### src/rtl/fetch_unit.sv
// fetch_unit: instruction-fetch front end holding PC/MAR/IR, with a timed-out memory read
// handshake, mid-fetch jumps and back-to-back fetches.
module fetch_unit #(
    parameter int DATA_W   = 8,
    parameter int ADDR_W   = 8,
    parameter int OPC_W    = 5,
    parameter int RESET_PC = 0,
    parameter int MAX_WAIT = 15
) (
    input  logic                    i_clk,
    input  logic                    i_rst_n,
    input  logic                    i_fetch_go,
    input  logic                    i_ir_take,
    input  logic                    i_pc_load,
    input  logic [DATA_W-1:0]       i_busc,
    input  logic                    i_err_clr,
    input  logic [DATA_W-1:0]       i_mem_rdata,
    input  logic                    i_mem_ack,
    output logic                    o_mem_req,
    output logic [ADDR_W-1:0]       o_bus_dir,
    output logic [OPC_W-1:0]        o_opcode,
    output logic [DATA_W-OPC_W-1:0] o_operand,
    output logic [ADDR_W-1:0]       o_pc,
    output logic                    o_ir_valid,
    output logic                    o_busy,
    output logic                    o_timeout_err
);
    localparam int CNT_W = $clog2(MAX_WAIT + 1);
    typedef enum logic [1:0] {IDLE = 2'd0, REQ = 2'd1, VALID = 2'd2} state_t;

    state_t             r_state, w_next;
    logic [ADDR_W-1:0]  r_pc, r_mar, r_jmp_tgt;
    logic [DATA_W-1:0]  r_ir;
    logic [CNT_W-1:0]   r_wait_cnt;
    logic               r_jmp_pend, r_timeout_err;
    logic [ADDR_W-1:0]  w_busc, w_jmp_tgt;
    logic               w_jmp_pend, w_timeout, w_b2b;

    assign w_busc     = ADDR_W'(i_busc);
    assign w_timeout  = (r_state == REQ) && !i_mem_ack && (r_wait_cnt == CNT_W'(MAX_WAIT - 1));
    assign w_b2b      = (r_state == VALID) && i_ir_take && i_fetch_go;
    // a jump landing in the same cycle as the ack still takes effect
    assign w_jmp_pend = r_jmp_pend | i_pc_load;
    assign w_jmp_tgt  = i_pc_load ? w_busc : r_jmp_tgt;

    always_ff @(posedge i_clk or negedge i_rst_n) begin
        if (!i_rst_n) r_state <= IDLE;
        else          r_state <= w_next;
    end

    always_comb begin
        w_next = r_state;
        case (r_state)
            IDLE:    w_next = (!i_pc_load && i_fetch_go) ? REQ : IDLE;
            REQ:     w_next = i_mem_ack ? VALID : (w_timeout ? IDLE : REQ);
            VALID:   w_next = i_ir_take ? (i_fetch_go ? REQ : IDLE) : VALID;
            default: w_next = IDLE;
        endcase
    end

    always_comb begin
        o_mem_req  = (r_state == REQ);
        o_ir_valid = (r_state == VALID);
        o_busy     = (r_state != IDLE) && (r_state != VALID);
    end

    always_ff @(posedge i_clk or negedge i_rst_n) begin
        if (!i_rst_n) begin
            r_pc       <= ADDR_W'(RESET_PC);
            r_mar      <= '0;
            r_ir       <= '0;
            r_wait_cnt <= '0;
            r_jmp_pend <= 1'b0;
            r_jmp_tgt  <= '0;
        end else begin
            case (r_state)
                IDLE: begin
                    if (i_pc_load) r_pc <= w_busc;
                    else if (i_fetch_go) begin
                        r_mar      <= r_pc;
                        r_wait_cnt <= '0;
                    end
                end
                REQ: begin
                    if (i_mem_ack) begin
                        r_ir       <= i_mem_rdata;
                        r_pc       <= w_jmp_pend ? w_jmp_tgt : r_pc + ADDR_W'(1);
                        r_jmp_pend <= 1'b0;
                    end else if (w_timeout) begin
                        r_pc       <= w_jmp_pend ? w_jmp_tgt : r_pc;
                        r_jmp_pend <= 1'b0;
                    end else begin
                        r_wait_cnt <= r_wait_cnt + CNT_W'(1);
                        r_jmp_pend <= w_jmp_pend;
                        r_jmp_tgt  <= w_jmp_tgt;
                    end
                end
                VALID: begin
                    if (i_pc_load) r_pc <= w_busc;
                    if (w_b2b) begin
                        r_mar      <= i_pc_load ? w_busc : r_pc;
                        r_wait_cnt <= '0;
                    end
                end
                default: ;
            endcase
        end
    end

    always_ff @(posedge i_clk or negedge i_rst_n) begin
        if (!i_rst_n)       r_timeout_err <= 1'b0;
        else if (w_timeout) r_timeout_err <= 1'b1;
        else if (i_err_clr) r_timeout_err <= 1'b0;
    end

    assign o_bus_dir     = r_mar;
    assign o_pc          = r_pc;
    assign o_opcode      = r_ir[DATA_W-1 -: OPC_W];
    assign o_operand     = r_ir[DATA_W-OPC_W-1:0];
    assign o_timeout_err = r_timeout_err;
endmodule
### config.mk
export PLATFORM = asap7
export DESIGN_NAME = fetch_unit
export DESIGN_NICKNAME = d
export VERILOG_FILES = /design/src/rtl/fetch_unit.sv
export SDC_FILE = /design/constraint.sdc
export NUM_CORES = 1
export LEC_CHECK = 0
export ABC_AREA = 1
export BUFFER_PORTS_ARGS = -buffer_cell BUFx2_ASAP7_75t_R
export CAP_MARGIN = 20
export CORE_ASPECT_RATIO = 0.8
export CORE_MARGIN = 1.2
export CORE_UTILIZATION = 52
export CORNER = BC
export CTS_CLUSTER_DIAMETER = 25
export DETAILED_ROUTE_END_ITERATION = 8
export GPL_ROUTABILITY_DRIVEN = 0
export PLACE_DENSITY = 0.76
export SETUP_SLACK_MARGIN = 5.0
export SLEW_MARGIN = 20
export SYNTH_ARGS = -nofsm -noshare
export SYNTH_HDL_FRONTEND = slang
export SYNTH_SLANG_ARGS = --single-unit
### constraint.sdc
# times in ps, capacitances in fF
create_clock -name i_clk -period 180 [get_ports i_clk]
set_input_delay 0 -clock i_clk [delete_from_list [all_inputs] [get_ports i_clk]]
set_output_delay 0 -clock i_clk [all_outputs]
set_load 0.5 [all_outputs]
==> results of run 1 <==
[cell type report]
class | count | area [um^2]
inverter | 41 | 1.95
clock inverter | 1 | 0.0729
tap | 54 | 1.57
timing repair buffer | 121 | 9.56
multi-input combinational | 189 | 20.3
clock buffer | 7 | 0.714
sequential | 40 | 15.2
tie | 40 | 1.75
fill | 363 | 18.6
[cells by family (layout without fill, tap and decap cells)]
family                 Yosys count  after routing  share of synthesized area [%]
flip-flops                      40             40                           39.4
XOR/XNOR                         3              3                           1.25
buffers and inverters           55            170                           8.34
AND/OR/NAND/NOR                 88             88                           22.5
AO/OA/AOI/OAI                   98             98                           28.3
other                            1             40                          0.114
[cell usage after synthesis, drive strengths merged]
master / n / area [um^2]
AND2: 13 / 1.60
AND3: 10 / 0.875
AO21: 18 / 1.57
AOI21: 29 / 3.38
AOI211: 2 / 0.350
AOI22: 4 / 0.583
BUF: 14 / 1.30
DFFASRHQN: 40 / 15.2
INV: 41 / 1.91
NAND2: 38 / 3.50
NAND3: 2 / 0.321
NOR2: 24 / 2.27
OA21: 24 / 2.45
OAI21: 17 / 1.98
OAI22: 4 / 0.583
OR4: 1 / 0.102
TIEHI: 1 / 0.0437
XOR2: 3 / 0.481
[through the flow]
step	power (mW)	worst slack (ps)	setup TNS, ps	instance area [um^2]	hold WS [ps]
floorplan	1.37	-8.73	-86.3	40.2	-16.9
global route	1.99	-3.85	-12.3	51.1	0.453
finish	1.92	0.850	0	51.1	-0.956
detailed placement	1.63	6.17	0	45.9	7.31
CTS	1.87	3.05	0	50.0	0.0759
global placement	1.62	7.14	0	45.9	7.65
[tightest hold or removal path, stage by stage]
cell and delay (ps):
BUFx2 10, BUFx2 12, NAND2x1 8, OAI21x1 8, NAND2x1 8, AOI22x1 7
[sequential cells by signal (all words and copies together), names as in the netlist]
name	count
o_bus_dir	8
o_pc	8
o_timeout_err	1
r_ir	8
r_jmp_pend	1
r_jmp_tgt	8
r_state	2
r_wait_cnt	4
[where the power goes]
group | internal [mW] | switching (mW)
combinational | 0.515 | 0.545
clock | 0.0907 | 0.116
sequential | 0.531 | 0.118
total | 1.14 | 0.779
[worst min-delay path by stage]
| stage | to | slack (ps) | cells past startpoint |
|---|---|---|---|
| 3_3_place_gp | o_timeout_err$_DFFE_PN0P_ | 8 | 2 |
| 5_1_grt | r_state[1]$_DFF_PN0_ | 0.5 | 5 |
| 3_5_place_dp | o_timeout_err$_DFFE_PN0P_ | 7 | 2 |
| 6_report | o_bus_dir[7]$_DFFE_PN0P_ | -1 | 6 |
| 2_1_floorplan | o_bus_dir[0]$_DFFE_PN0P_ | -17 | 0 |
| 4_1_cts | o_bus_dir[7]$_DFFE_PN0P_ | 0.08 | 6 |
[layer usage]
metal / part of all wire (%) / vias to the layer above / GRT usage [%] / wire length (um)
M7: 0 / - / 0 / 0
M6: 0 / 0 / 0 / 0
M5: 5.1 / 0 / 2.96 / 45
M4: 11 / 49 / 2.32 / 99
M3: 47 / 211 / 16.3 / 417
M2: 36 / 1668 / 20.5 / 319
M1: - / 1185 / - / -
[timing repair]
item	in CTS	in global routing
endpoints found under the hold margin	61	0
pin swaps	1	8
setup buffers	4	10
endpoints found under the setup margin	11	15
gates resized for setup	2	9
hold buffers	38	0
==> impl_metrics.csv, run 1 <==
group,metric,value,unit
outcome,status,"complete, but fails checks",
outcome,violations,"hold timing",
detailed_routing,drt-vias-per-instance,6.31,
sta,hold_viol,1,
floorplanning,rows,27,
floorplanning,core,69.7,um^2
cells_and_area,utilization,73.3,%
setup_path,r2r_start,"r_state[0]$_DFF_PN0_",
setup_path,crit_fanout,7,
clocking,cts_root_buf,"BUFx2",
sta,fin_crit_sh,99.5,%
sta,setup_viol,0,
detailed_routing,drtIter0Drc,50,
yosys,yosysWarnings,1,
detailed_routing,ant_nets,0,
grt,gr-total-overflow,0,
grt,grt_max_degree,41,
yosys,synth_seq_cells,40,
setup_path,path_buf_inv,3,
placed_design,placed_cells,434,
sta,fmax,5580,MHz
setup_path,cp_cell_sequence,"BUFx3 > BUFx6f > AOI21x1 > INVx2 > NAND2x2 > NOR2x1 > AOI21x1",
cells_and_area,final_nets,461,
yosys,ys_types,25,
setup_path,cp.depth,7,
cells_and_area,num_antenna_cells,0,
setup_path,crit_path_frequent_cell,"AOI21x1",
floorplanning,initial_core_util,55.2,%
cells_and_area,layout_commonest_cell,"BUFx2",
setup_path,reg2reg_to,"o_pc[1]$_DFFE_PN0P_",
cells_and_area,drive_gt1_share,42.4,%
floorplanning,dieArea,121,um^2
setup_path,arrival,206,ps
pwr,powerDensity,37500,nW/um^2
grt,grt_use_total,8.61,%
floorplanning,die_y,10.1,um
setup_path,cp-startpoint,"r_state[0]$_DFF_PN0_",
placed_design,dp_hpwl,609,um
sta,rsz0062_at_grt,"true",
setup_path,critPathTopFamily,"flip-flops",
detailed_routing,drt_wl_total,881,um
sta,maxSlewHeadroom,58.6,%
setup_path,endpoint,"o_pc[1]$_DFFE_PN0P_",
hold_path,hold_start,"i_busc[7]",
cells_and_area,stdcell_count,493,
setup_path,slowest_stage,"DFFASRHQNx1",
pwr,p_leak,27.2,nW
job,maxCapViolCount,0,
pwr,max-vdd-ir-drop,11400,uV
yosys,netlist_area,38.5,um^2
hold_path,hold_path.class,"in -> reg",
clocking,cts_tree,"built",
setup_path,max_stage_delay,59,ps
clocking,clock_path_buffers,2,
yosys,syn_inst,285,
setup_path,crit_type,"reg -> reg",
sta,fin_hold_ws,-0.956,ps
clocking,numCtsBuffers,5,
detailed_routing,avgRoutedWirePerCell,1.79,um
floorplanning,ioPinCount,51,
yosys,syn_avg_cell_area,0.135,um^2
sta,finalMaxSlewViolations,0,
setup_path,endpoint_kind,"flip-flop",
clocking,path_clk_slew,30,ps
setup_path,reg2reg_slack,0.8,ps
detailed_routing,drc,0,
grt,grt_pass1_wl,1350,um
setup_path,startpoint_type,"flip-flop",
yosys,yosysSeqAreaShare,39.4,%
placed_design,place.port_buffers,50,
sta,fin_crit,179,ps
cells_and_area,synthToLayoutAreaGrowth,32.7,%
detailed_routing,vias,3113,
cells_and_area,final_cell_mix,"BUFx2, DFFASRHQNx1, TIEHIx1",
sta,tightest_slew,132,ps
floorplanning,die_w,12.0,um
clocking,insertion_delay,41,ps
grt,grt_pass1_vias,2834,
sta,finClkSkew,4.59,ps
clocking,htree_levels,2,
setup_path,reg2regPathDepth,7,
setup_path,cp.required,206,ps
clocking,cts.sinks,40,
detailed_routing,firstDrtPassIters,4,
Note: power is estimated with default switching activity, not from simulation.
==> inputs of run 2 (changes only) <==
--- a/config.mk
+++ b/config.mk
@@ -6,16 +6,16 @@
 export NUM_CORES = 1
 export LEC_CHECK = 0
 export ABC_AREA = 1
-export BUFFER_PORTS_ARGS = -buffer_cell BUFx2_ASAP7_75t_R
 export CAP_MARGIN = 20
 export CORE_ASPECT_RATIO = 0.8
 export CORE_MARGIN = 1.2
-export CORE_UTILIZATION = 52
+export CORE_UTILIZATION = 41
 export CORNER = BC
 export CTS_CLUSTER_DIAMETER = 25
 export DETAILED_ROUTE_END_ITERATION = 8
+export DONT_BUFFER_PORTS = 1
 export GPL_ROUTABILITY_DRIVEN = 0
-export PLACE_DENSITY = 0.76
+export PLACE_DENSITY = 0.57
 export SETUP_SLACK_MARGIN = 5.0
 export SLEW_MARGIN = 20
 export SYNTH_ARGS = -nofsm -noshare
==> impl_metrics.csv, run 2 (synthesized netlist as in run 1, its figures left out) <==
group,metric,value,unit
clocking,insertion_delay,42,ps
floorplanning,ioPinCount,51,
floorplanning,core,89.9,um^2
clocking,clock_path_buffers,2,
sta,maxSlewHeadroom,56.4,%
sta,fin_ws,5.16,ps
detailed_routing,drc,0,
cells_and_area,drive_gt1_share,37.8,%
sta,fin_hold_ws,-1.39,ps
grt,grt_util_m2,17.8,%
clocking,htree_levels,2,
placed_design,placed_cells,394,
clocking,numCtsBuffers,5,
floorplanning,die_y,11.1,um
setup_path,arrival,204,ps
cells_and_area,final_nets,432,
floorplanning,initial_core_util,42.8,%
detailed_routing,avgRoutedWirePerCell,1.78,um
detailed_routing,ant_nets,0,
clocking,path_clk_slew,19,ps
cells_and_area,layout_commonest_cell,"BUFx2",
grt,grt_pass1_vias,2714,
grt,grt_pass1_wl,1370,um
detailed_routing,drtIter0Drc,25,
floorplanning,rows,31,
grt,gr-total-overflow,0,
sta,finalMaxSlewViolations,0,
grt,m4_usage,2.11,%
setup_path,slowest_stage,"DFFASRHQNx1",
floorplanning,die_w,13.2,um
setup_path,reg2reg_slack,5,ps
setup_path,reg2reg_to,"r_jmp_tgt[4]$_DFFE_PN0P_",
sta,fin_crit_sh,97.1,%
cells_and_area,stdcell_count,472,
grt,busiest_layer,"M2",
sta,tightest_slew,140,ps
setup_path,path_buf_inv,3,
sta,hold_viol,2,
setup_path,crit_path_frequent_cell,"INVx1",
pwr,max-vdd-ir-drop,11400,uV
sta,setup_viol,0,
detailed_routing,drt-vias-per-instance,6.17,
detailed_routing,drt_wl_total,842,um
placed_design,place.port_buffers,0,
sta,fin_crit,175,ps
setup_path,max_stage_delay,44,ps
setup_path,cp_cell_sequence,"INVx1 > NOR2x1 > NAND2x1 > INVx1 > NOR2x2 > BUFx3 > AND2x4 > AOI21x1",
cells_and_area,num_antenna_cells,0,
clocking,cts_tree,"built",
cells_and_area,synthToLayoutAreaGrowth,27.8,%
outcome,violations,"hold timing",
pwr,powerDensity,36700,nW/um^2
clocking,cts.sinks,40,
job,maxCapViolCount,0,
placed_design,place_ws,5.68,ps
setup_path,endpoint_kind,"flip-flop",
clocking,cts_root_buf,"BUFx4",
setup_path,startpoint_type,"flip-flop",
setup_path,crit_type,"reg -> reg",
sta,fmax,5720,MHz
placed_design,dp_hpwl,610,um
hold_path,hold_path.class,"in -> async",
detailed_routing,firstDrtPassIters,2,
setup_path,critPathTopFamily,"simple AND/OR/NAND/NOR gates",
outcome,status,"complete, but fails checks",
floorplanning,dieArea,146,um^2
grt,grt_use_total,7.24,%
setup_path,crit_fanout,7,
setup_path,cp.required,210,ps
cells_and_area,final_cell_mix,"BUFx2, DFFASRHQNx1, TIEHIx1",
setup_path,reg2regPathDepth,8,
grt,grt_max_degree,41,
grt,m3_usage,13.5,%
pwr,p_leak,25.9,nW
sta,rsz0062_at_grt,"true",
sta,finClkSkew,2.53,ps
setup_path,r2r_start,"r_wait_cnt[0]$_DFFE_PN0P_",
detailed_routing,vias,2913,
[run 2: changes by cell type in the layout (fill, tap and decap cells not counted), sizes merged]
cell  change
BUF      -30
INV       +1
[run 2: where the power goes]
group	internal [mW]	leakage (nW)	switching, mW
clock network	0.111	0.723	0.119
logic	0.423	20.6	0.504
registers	0.532	4.65	0.118
[run 2: how the worst max path moves through the flow]
| stage | startpoint | endpoint | cells after the start |
|---|---|---|---|
| after floorplan | r_state[1]$_DFF_PN0_ | r_jmp_tgt[3]$_DFFE_PN0P_ | 7 |
| after global placement | r_state[1]$_DFF_PN0_ | o_bus_dir[6]$_DFFE_PN0P_ | 6 |
| after detailed placement | r_state[1]$_DFF_PN0_ | o_bus_dir[6]$_DFFE_PN0P_ | 6 |
| after CTS | r_state[1]$_DFF_PN0_ | r_ir[1]$_DFFE_PN0P_ | 6 |
| after global routing | r_wait_cnt[0]$_DFFE_PN0P_ | r_jmp_tgt[7]$_DFFE_PN0P_ | 8 |
| final | r_wait_cnt[0]$_DFFE_PN0P_ | r_jmp_tgt[4]$_DFFE_PN0P_ | 8 |
[run 2: per-stage QoR]
step	hold slack, ps	total power, mW	instance area (um^2)	setup TNS, ps	utilization, %
4_1_cts	0.121	1.81	48.9	0	54.4
5_1_grt	1.50	1.88	49.2	0	54.7
6_report	-1.39	1.81	49.2	0	54.7
3_3_place_gp	-16.1	1.51	42.8	0	47.6
3_5_place_dp	-16.2	1.51	42.8	0	47.6
2_1_floorplan	-16.9	1.37	40.2	-86.3	-
[run 2: area by class of cell]
type | count | area (um^2)
fillers | 476 | 40.8
repair buffers | 92 | 7.36
clock inverters | 2 | 0.160
well taps | 62 | 1.81
inverters | 41 | 1.92
multi-input cells | 189 | 20.3
tie cells | 40 | 1.75
clock buffers | 6 | 0.744
flip-flops and latches | 40 | 15.2
[run 2: what timing repair did]
item / CTS / global route
setup endpoints to repair: 12 / 16
hold buffers: 65 / 0
gates resized for setup: 1 / 4
setup buffers: 5 / 0
hold endpoints to repair: 80 / 0
pin swaps: 0 / 1
[run 2: worst register-to-register path, stage delays in order, from the launching register on]
cell and delay [ps]:
DFFASRHQNx1 44, INVx1 9, NOR2x1 9, NAND2x1 17, INVx1 19, NOR2x2 15
BUFx3 23, AND2x4 18, AOI21x1 8
[run 2: routing by layer]
| metal | part of all wire, % | wire length, um |
|---|---|---|
| M7 | 0 | 0 |
| M2 | 43 | 359 |
| M4 | 8.2 | 69 |
| M5 | 4.3 | 36 |
| M6 | 0 | 0 |
| M3 | 45 | 377 |
==> inputs of run 3 (changes only) <==
--- a/config.mk
+++ b/config.mk
@@ -9,13 +9,14 @@
 export CAP_MARGIN = 20
 export CORE_ASPECT_RATIO = 0.8
 export CORE_MARGIN = 1.2
-export CORE_UTILIZATION = 41
+export CORE_UTILIZATION = 57
 export CORNER = BC
-export CTS_CLUSTER_DIAMETER = 25
+export CTS_CLUSTER_DIAMETER = 50
 export DETAILED_ROUTE_END_ITERATION = 8
 export DONT_BUFFER_PORTS = 1
 export GPL_ROUTABILITY_DRIVEN = 0
-export PLACE_DENSITY = 0.57
+export MAX_ROUTING_LAYER = M5
+export PLACE_DENSITY = 0.75
 export SETUP_SLACK_MARGIN = 5.0
 export SLEW_MARGIN = 20
 export SYNTH_ARGS = -nofsm -noshare
==> impl_metrics.csv, run 3 (synthesized netlist as in run 1, its figures left out) <==
group,metric,value,unit
outcome,status,"complete, but fails checks",
outcome,violations,"setup timing",
detailed_routing,vias,3019,
clocking,cts_root_buf,"BUFx2",
clocking,numCtsBuffers,5,
sta,fin_ws,-0.196,ps
detailed_routing,ant_nets,0,
detailed_routing,firstDrtPassIters,4,
pwr,pwr-share-clk,11.4,%
setup_path,crit_type,"reg -> reg",
detailed_routing,wl_m4,89,um
floorplanning,ioPinCount,51,
sta,fmax,5550,MHz
cells_and_area,seq_area,15.2,um^2
hold_path,hold_end,"r_jmp_tgt[1]$_DFFE_PN0P_",
grt,gr-total-overflow,0,
setup_path,crit_path_frequent_cell,"NOR2x2",
setup_path,crit_fanout,8,
clocking,cts.sinks,40,
setup_path,reg2regPathDepth,7,
hold_path,hold_path.class,"in -> reg",
placed_design,placed_area,41.9,um^2
pwr,power.switching,739,uW
setup_path,endpoint_kind,"flip-flop",
sta,setup_viol,1,
placed_design,dp_hpwl,583,um
cells_and_area,num_antenna_cells,0,
floorplanning,rows,26,
cells_and_area,utilization,75.2,%
floorplanning,die_y,9.75,um
setup_path,startpoint_type,"flip-flop",
clocking,htree_levels,2,
cells_and_area,layout_commonest_cell,"BUFx2",
detailed_routing,drt-vias-per-instance,6.65,
setup_path,arrival,206,ps
detailed_routing,avgRoutedWirePerCell,1.88,um
detailed_routing,wl_m3,414,um
pwr,max-vdd-ir-drop,9260,uV
cells_and_area,synthToLayoutAreaGrowth,25.3,%
grt,grt_max_degree,41,
setup_path,reg2reg_slack,-0.2,ps
job,maxCapViolCount,0,
sta,hold_viol,0,
setup_path,max_stage_delay,53,ps
pwr,pwr-share-seq,37.1,%
setup_path,cp_cell_sequence,"INVx3 > NOR2x2 > NAND2x2 > NOR2x2 > BUFx6f > OA21x2 > AOI21x1",
setup_path,cp.required,206,ps
floorplanning,core,64.1,um^2
pwr,intPower,1.03,mW
cells_and_area,stdcell_count,454,
cells_and_area,drive_gt1_share,37.1,%
detailed_routing,drt_wl_total,852,um
grt,grt_pass1_vias,2672,
floorplanning,die_w,11.6,um
placed_design,placed_cells,378,
cells_and_area,final_cell_mix,"BUFx2, DFFASRHQNx1, TIEHIx1",
pwr,p_leak,25.4,nW
setup_path,r2r_start,"r_state[1]$_DFF_PN0_",
floorplanning,dieArea,113,um^2
cells_and_area,n_fill_cell,333,
grt,grt_pass1_wl,1340,um
sta,tightest_slew,142,ps
setup_path,reg2reg_to,"o_pc[1]$_DFFE_PN0P_",
detailed_routing,drc,0,
clocking,path_clk_slew,29,ps
sta,fin_crit,180,ps
sta,rsz0062_at_grt,"true",
detailed_routing,drtIter0Drc,67,
clocking,clock_path_buffers,2,
pwr,power_switching_share,41.8,%
sta,maxSlewHeadroom,55.5,%
detailed_routing,wl_m2,321,um
clocking,insertion_delay,41,ps
placed_design,place.port_buffers,0,
hold_path,whs_path_depth,5,
pwr,powerDensity,36700,nW/um^2
pwr,p_comb_share,51.5,%
cells_and_area,fin_area,48.2,um^2
grt,grt_use_total,11.9,%
sta,finClkSkew,5.34,ps
sta,fin_crit_sh,100,%
setup_path,slowest_stage,"DFFASRHQNx1",
cells_and_area,multi_input_area,20.3,um^2
clocking,cts_tree,"built",
sta,tns,-0.196,ps
hold_path,hold_start,"i_busc[1]",
sta,finalMaxSlewViolations,0,
pwr,p_total,1.77,mW
floorplanning,initial_core_util,60.1,%
cells_and_area,final_nets,424,
run 3: cell type report:
cell class / count / share of cell area [%]
clock buffer: 7 / 1.48
clock inverter: 1 / 0.151
inverter: 41 / 4.02
multi-input combinational: 189 / 42.2
sequential: 40 / 31.5
tap: 52 / 3.15
tie: 40 / 3.63
timing repair buffer: 83 / 13.8
timing repair inverter: 1 / 0.121
run 3: timing repair:
action / in CTS / in global routing
gates resized for setup: 4 / 6
setup buffers: 6 / 3
hold buffers: 57 / 0
pin swaps: 1 / 2
endpoints found under the setup margin: 23 / 22
cloned: 0 / 2
hold endpoints to repair: 80 / 0
run 3: how the worst max path moves through the flow:
stage                              startpoint                  endpoint  cells after the start  slack (ps)
detailed placement       r_state[1]$_DFF_PN0_       o_pc[4]$_DFFE_PN0P_                      6           2
global route             r_state[1]$_DFF_PN0_       o_pc[1]$_DFFE_PN0P_                      7          -1
floorplan                r_state[1]$_DFF_PN0_  r_jmp_tgt[3]$_DFFE_PN0P_                      7          -9
CTS                 r_wait_cnt[2]$_DFFE_PN0P_       o_pc[1]$_DFFE_PN0P_                      7           6
global placement         r_state[1]$_DFF_PN0_       o_pc[4]$_DFFE_PN0P_                      6           5
finish                   r_state[1]$_DFF_PN0_       o_pc[1]$_DFFE_PN0P_                      7        -0.2
run 3: through the flow:
step,hold WS [ps],setup WS [ps]
floorplan,-16.9,-8.73
global placement,-15.8,4.66
detailed placement,-16.1,1.83
CTS,0.507,6.10
global route,-0.240,-1.31
finish,1.36,-0.196
run 3: critical path: cells and delay by family (launching register included):
kind            cells  cell delay (ps)
compound gates      2               28
buf+inv             2               29
flops               1               53
simple gates        3               48
run 3: power groups by stage:
| stage | registers [mW] | clock network, mW | logic [mW] |
|---|---|---|---|
| 3_5_place_dp | 0.668 | 0 | 0.815 |
| 6_report | 0.656 | 0.202 | 0.911 |
| 4_1_cts | 0.656 | 0.202 | 0.892 |
| 3_3_place_gp | 0.664 | 0 | 0.809 |
| 5_1_grt | 0.666 | 0.212 | 0.959 |
| 2_1_floorplan | 0.655 | 0 | 0.719 |
run 3: metal layers:
metal	part of all wire, %	GRT usage (%)
M7	0	-
M6	0	-
M5	3.2	1.88
M4	10	2.54
M3	49	18.3
M2	38	21.5
